## config.mk

```make
export PLATFORM = ihp-sg13g2
export DESIGN_NAME = rr_decode_arbiter8
export DESIGN_NICKNAME = d
export VERILOG_FILES = /design/src/rtl/rr_decode_arbiter8.sv
export SDC_FILE = /design/constraint.sdc
export NUM_CORES = 1
export LEC_CHECK = 0
export ABC_CLOCK_PERIOD_IN_PS = 1550
export CORE_MARGIN = 20
export CORE_UTILIZATION = 51
export DETAILED_ROUTE_END_ITERATION = 10
export DONT_BUFFER_PORTS = 1
export PLACE_DENSITY_LB_ADDON = 0.2
export SYNTH_ARGS = -nofsm -noshare
export SYNTH_HDL_FRONTEND = slang
export SYNTH_SLANG_ARGS = --single-unit
```

## constraint.sdc

```tcl
create_clock -name clk -period 1.55 [get_ports clk]
set_input_delay 0.31 -clock clk [delete_from_list [all_inputs] [get_ports clk]]
set_output_delay 0.31 -clock clk [all_outputs]
set_load 0.01 [all_outputs]
```

## src/rtl/rr_decode_arbiter8.sv

```systemverilog
`default_nettype none
// ============================================================================
// rr_decode_arbiter8 : 8-way round-robin arbiter, one-hot + binary grant out
// Rev 1.0
// ============================================================================
module rr_decode_arbiter8 #(
    parameter int MAX_HOLD = 16,
    parameter int CNT_W    = 5
) (
    input  logic       clk,
    input  logic       rst_n,
    input  logic [7:0] req,
    output logic [7:0] gnt,
    output logic [2:0] gnt_sel,
    output logic       gnt_valid
);

    typedef enum logic [0:0] {
        IDLE  = 1'b0,
        GRANT = 1'b1
    } state_t;

    localparam bit               c_hold_en    = (MAX_HOLD != 0);
    localparam logic [CNT_W-1:0] c_hold_limit = CNT_W'(MAX_HOLD);

    state_t           r_state, w_state_nxt;
    logic [2:0]       r_ptr, w_ptr_nxt;
    logic [CNT_W-1:0] r_hold_cnt, w_hold_nxt;
    logic [7:0]       r_gnt, w_gnt_nxt;
    logic [2:0]       r_sel, w_sel_nxt;
    logic             r_valid, w_valid_nxt;

    logic [15:0]      w_dbl;
    logic [7:0]       w_rot;
    logic [2:0]       w_off;
    logic [2:0]       w_idx;

    // Rotate so bit j corresponds to client (ptr + j) mod 8; lowest set bit wins.
    assign w_dbl = {req, req} >> r_ptr;
    assign w_rot = w_dbl[7:0];

    always_comb begin
        w_off = 3'd0;
        for (int i = 7; i >= 0; i--) begin
            if (w_rot[i]) begin
                w_off = 3'(i);
            end
        end
    end

    assign w_idx = r_ptr + w_off;

    always_ff @(posedge clk or negedge rst_n) begin
        if (!rst_n) begin
            r_state    <= IDLE;
            r_ptr      <= 3'd0;
            r_hold_cnt <= '0;
            r_gnt      <= 8'h00;
            r_sel      <= 3'd0;
            r_valid    <= 1'b0;
        end else begin
            r_state    <= w_state_nxt;
            r_ptr      <= w_ptr_nxt;
            r_hold_cnt <= w_hold_nxt;
            r_gnt      <= w_gnt_nxt;
            r_sel      <= w_sel_nxt;
            r_valid    <= w_valid_nxt;
        end
    end

    always_comb begin
        w_state_nxt = r_state;
        w_ptr_nxt   = r_ptr;
        w_hold_nxt  = r_hold_cnt;
        w_gnt_nxt   = r_gnt;
        w_sel_nxt   = r_sel;
        w_valid_nxt = r_valid;
        case (r_state)
            IDLE: begin
                if (req != 8'h00) begin
                    w_state_nxt = GRANT;
                    w_sel_nxt   = w_idx;
                    w_gnt_nxt   = 8'h01 << w_idx;
                    w_valid_nxt = 1'b1;
                    w_hold_nxt  = CNT_W'(1);
                end
            end
            GRANT: begin
                // Dropped request and hold-limit expiry both release the same way.
                if (!req[r_sel] || (c_hold_en && (r_hold_cnt == c_hold_limit))) begin
                    w_state_nxt = IDLE;
                    w_ptr_nxt   = r_sel + 3'd1;
                    w_gnt_nxt   = 8'h00;
                    w_sel_nxt   = 3'd0;
                    w_valid_nxt = 1'b0;
                end else if (r_hold_cnt != '1) begin
                    w_hold_nxt = r_hold_cnt + CNT_W'(1);
                end
            end
            default: begin
                w_state_nxt = IDLE;
            end
        endcase
    end

    assign gnt       = r_gnt;
    assign gnt_sel   = r_sel;
    assign gnt_valid = r_valid;

endmodule
`default_nettype wire

```

== Yosys cells after proc, flatten, opt, wreduce, memory -nomap -nowiden ==
Index checks and enable logic that the tools add are counted.
Operators by class
  add/sub/neg operators: 3
  magnitude comparators: 1
  equality and inequality tests: 6
  shift-type cells: 2
  mux-type cells: 26
  bitwise logic cells: 1
  reduce and logical (&&, ||, !) cells: 6
Operators with widths (count)
  2-to-1 mux 3 bit: 10
  2-to-1 mux 8 bit: 2
  one-hot mux 8 bit (2 select lines): 1
  >> shifter 16 x 3 -> 8 bit: 1
  2-to-1 mux 5 bit: 3
  one-hot mux 5 bit (2 select lines): 1
  nonzero test 8 bit: 1
  << shifter 1 x 3 -> 8 bit (first input constant): 1
  one-hot mux 3 bit (2 select lines): 1
  adder 5 x 1 -> 5 bit (second input constant): 1
  == test 5 bit (second input constant): 1
  2-to-1 mux 1 bit: 5
  != test 5 bit (second input constant): 1
  less-than comparator 3 x 4 -> 1 bit (second input constant): 1
  != test 2 x 1 -> 1 bit (second input constant): 2
  != test 2 bit (second input constant): 2
  one-hot mux 1 bit (2 select lines): 2
  AND reduction 2 bit: 2
  adder 3 x 1 -> 3 bit (second input constant): 1
  adder 3 bit: 1
  binary-select mux 1 bit (select 3 bit): 1
  AND reduction 3 bit: 1
  zero test 1 bit: 1
  logical OR 1 bit: 1
  inverter 1 bit: 1
Word-level totals
  register bits: 21
  output and inout port bits: 12

== Longest topological paths before layout ==
  depth after elaboration: 13
  mapped depth: 11
  depth with buffers taken out: 8

== Worst setup path before layout ==
OpenSTA, ideal clock, no wires.
  path type: input -> register
  start: input port req[6]
  end: register r_gnt[4], in the netlist gnt[4]
  arrival: 1509 ps
  required time: 1421 ps
  path slack: -88 ps
  stages: 9
  path buffers: 1
  path through: buf_4 -> mux2_1 -> mux2_2 -> nor4_1 -> nor4_1 -> nor4_2 -> mux2_1 -> nand2b_1 -> o21ai_1
On the way
  cells in the longest elaborated chain, start to end: 13
  elaborated cells between the ends (all ways): 21
  classes of those cells: add/sub (1); eq/ne (2); shift (2); mux (12); reduce/logical (4)
Ends and longest elaborated chain
  start: declaration: RTL line 12  | input logic [7:0] req,
  >> shifter 16 x 3 -> 8 bit: RTL line 39  | assign w_dbl = {req, req} >> r_ptr;
  2-to-1 mux 3 bit (8 in a row): RTL line 45  | if (w_rot[i]) begin
  adder 3 bit: RTL line 51  | assign w_idx = r_ptr + w_off;
  << shifter 1 x 3 -> 8 bit: RTL line 83  | w_gnt_nxt = 8'h01 << w_idx;
  2-to-1 mux 8 bit: RTL line 80  | if (req != 8'h00) begin
  one-hot mux 8 bit (2 select lines): RTL line 78  | case (r_state)
  end signal: assignment: RTL line 65  | r_gnt <= w_gnt_nxt;
  end: declaration: RTL line 29  | logic [7:0] r_gnt, w_gnt_nxt;
Parallel ways exist; a longest one is shown, timed or not. The select of a mux whose other input is x is not followed.
A chain may end at the register's enable or synchronous reset.

== Worst setup path in the final report ==
  start: register r_ptr[1]
  end: register r_gnt[4], in the netlist gnt[4]
On the way
  cells in the longest elaborated chain, start to end: 13
Ends and longest elaborated chain
  start: declaration: RTL line 27  | logic [2:0] r_ptr, w_ptr_nxt;
  start signal: assignment: RTL line 63  | r_ptr <= w_ptr_nxt;
  >> shifter 16 x 3 -> 8 bit: RTL line 39
  2-to-1 mux 3 bit (8 in a row): RTL line 45
  adder 3 bit (*): RTL line 51
  << shifter 1 x 3 -> 8 bit (*): RTL line 83
  2-to-1 mux 8 bit (*): RTL line 80
  one-hot mux 8 bit (2 select lines) (*): RTL line 78
Mark *: on every way between the ends. The rest lies on a longest branch, timed or not. The select of a mux whose other input is x is not followed.

==> flow_summary.ini <==
[outcome]
outcome = finished, violations left
violations = negative setup slack

[worst_setup_path]
reg2reg_depth = 11
cp_cell_sequence = buf_8 > buf_16 > mux2_2 > mux2_1 > or2_2 > a221oi_1 > nor4_2 > buf_2 > mux2_1 > nand2b_1 > o21ai_1
cp_max_fo = 7
path_buf_inv = 3
crit_top_cell = mux2_1
endpoint_kind = flop
reg2reg_to = gnt[4]$_DFFE_PN0P_
slowest_delay_ns = 0.21
arrival_ns = 1.72
worstPathRequired_ns = 1.61
start_kind = flop
r2r_setup_slack_ns = -0.11
crit_type = reg -> reg
slowest_stage = dfrbpq_2
crit_family = multiplexers
reg2reg_from = r_ptr[1]$_DFFE_PN0P_

[timing]
worst_slack_ns = -0.114
relSlewSlack_pct = 86.5
drv_slew = 0
finalCriticalPeriod_ns = 1.66
finalCritPeriodShare_pct = 107
worstMarginPinSlew_ns = 0.337
skew_ns = 0.00745
setup_violations = 11
drv_fanout = 0
max_freq_ghz = 0.601
rsz0062_at_grt = true
hold_viol = 0

[clock_tree]
cts_max_path_buffers = 2
clock_latency_ns = 0.19
htreeDepth = 2
cts_tree = built
clock_sinks = 21
cts_buffers = 5
clock-root-buffer = buf_4
cts_hold_buf = 0
path_clk_slew_ns = 0.05

[power_and_ir_drop]
ir_drop_mv = 5.87
power_mw = 3.51
power_density_mw_per_mm2 = 884
p_leak_nw = 179

[final_layout]
drive_above_1_share_pct = 19.9
nets = 275
fin_util_pct = 60.5
stdcell_count = 266
n_antenna_cell = 0
area_delta_synth_final_pct = 13.0

[synthesis]
synth_area_per_cell_um2 = 15.9
yosysTopAreaCellShare_pct = 29.3
syn-num-nets = 231
synth.largest_area_cell = dfrbpq_1
synthCells = 221
ys_seq_area_share_pct = 29.3
mappedNetlistArea_mm2 = 0.00351
yosysMostFrequentCell = nor2_1
synthTopCellsByCount = nor2_1, nand2_1, dfrbpq_1, o21ai_1, nand2b_1
synthDistinctLibCells = 37
synth.area.top_cells = dfrbpq_1, mux4_1, nor2_1
synth_ff_type = dfrbpq_1
yosysWarnings = 1
synth.ff_latch_count = 21

[die]
die_w_um = 123
core_area_mm2 = 0.00655
initial_core_util_pct = 53.6
ioPinCount = 22
die_h_um = 123
rows = 21
tapCellCount = 0
die-area_mm2 = 0.0151

[global_route]
grt_pass1_wl_um = 11100
grt_pass1_vias = 1695
grt-ovfl-total = 0
grt_max_degree = 22
track_usage_pct = 6.31
antenna_found_initial = 0

[detailed_routing]
vias = 1759
dr.pass1.iters = 4
vias_per_cell = 6.61
drt_iter0_drc = 110
wl_per_cell_um = 26.2
wl_um = 6980
ant_nets = 0
drc = 0

[placement]
dpl.cell_count = 251
io_buffers = 0
place_congestion = 0.504
hpwl_um = 5330

[flow_run]
cap_violations = 0

[min_path]
hold_path_class = in -> async
[worst max-delay path by stage]
stage	start	end	slack, ns	cells after the start
after floorplan	req[4]	gnt[4]$_DFFE_PN0P_	-0.02	9
after global placement	r_ptr[1]$_DFFE_PN0P_	gnt[6]$_DFFE_PN0P_	-0.07	11
after detailed placement	r_ptr[1]$_DFFE_PN0P_	gnt[2]$_DFFE_PN0P_	-0.13	10
after CTS	r_ptr[1]$_DFFE_PN0P_	gnt[2]$_DFFE_PN0P_	-0.12	10
after global routing	r_ptr[1]$_DFFE_PN0P_	gnt[2]$_DFFE_PN0P_	-0.20	12
final	r_ptr[1]$_DFFE_PN0P_	gnt[4]$_DFFE_PN0P_	-0.11	11
[cell type report]
class | instances | area [um2]
Fill cell | 374 | 2590
Sequential cell | 21 | 1030
Clock inverter | 3 | 16.3
Clock buffer | 5 | 72.6
Multi-Input combinational cell | 175 | 2250
Inverter | 9 | 50.8
Timing Repair Buffer | 53 | 548
[sequential cells by signal, summed over array words and instances (netlist names)]
name,count
gnt,8
r_hold_cnt,5
gnt_sel,3
r_ptr,3
gnt_valid,1
r_state,1
[cells in the final DEF (no fill, tap or decap), types with 7 or more instances in the layout]
master    instances
inv_1            11
mux4_1           12
dfrbpq_1         20
nand2_1          22
nor2_1           20
mux2_1           10
nor2_2            7
o21ai_1          19
buf_2             8
nand2b_1         13
buf_1            38
[power by group]
group          internal, mW  switching, mW  total (mW)
sequential             1.00          0.139        1.14
clock                 0.125          0.124       0.248
combinational          1.17          0.951        2.12
[cells by family after synthesis]
logic type | after synthesis | synth area share (%)
flip-flops | 21 | 29.3
buffers and inverters | 25 | 9.87
AO/OA/AOI/OAI | 42 | 12.3
XOR/XNOR | 5 | 2.07
AND/OR/NAND/NOR | 102 | 26.0
multiplexers | 26 | 20.5
[through the flow]
step / TNS (ns) / area, um2 / hold WS, ns / worst slack, ns
after CTS: -0.877 / 3900 / 0.212 / -0.119
after floorplan: -0.0948 / 3580 / 0.288 / -0.0239
after detailed placement: -0.897 / 3750 / 0.315 / -0.128
final: -0.928 / 3970 / 0.214 / -0.114
after global placement: -0.455 / 3750 / 0.312 / -0.0738
after global routing: -1.85 / 3970 / 0.203 / -0.196
[layer usage]
| metal | global-route usage, % | vias up | routed length (um) |
|---|---|---|---|
| Metal1 | - | 908 | - |
| Metal2 | 16.6 | 811 | 3780 |
| Metal3 | 9.46 | 40 | 3000 |
| Metal4 | 0.0615 | 0 | 198 |
| Metal5 | 0 | - | 0 |
[timing repair]
item,4_1_cts,5_1_grt
pin swaps,11,12
setup buffers,5,3
gates resized for setup,4,11
endpoints found under the setup margin,11,11
No activity file was read; power rests on OpenSTA's default activity.
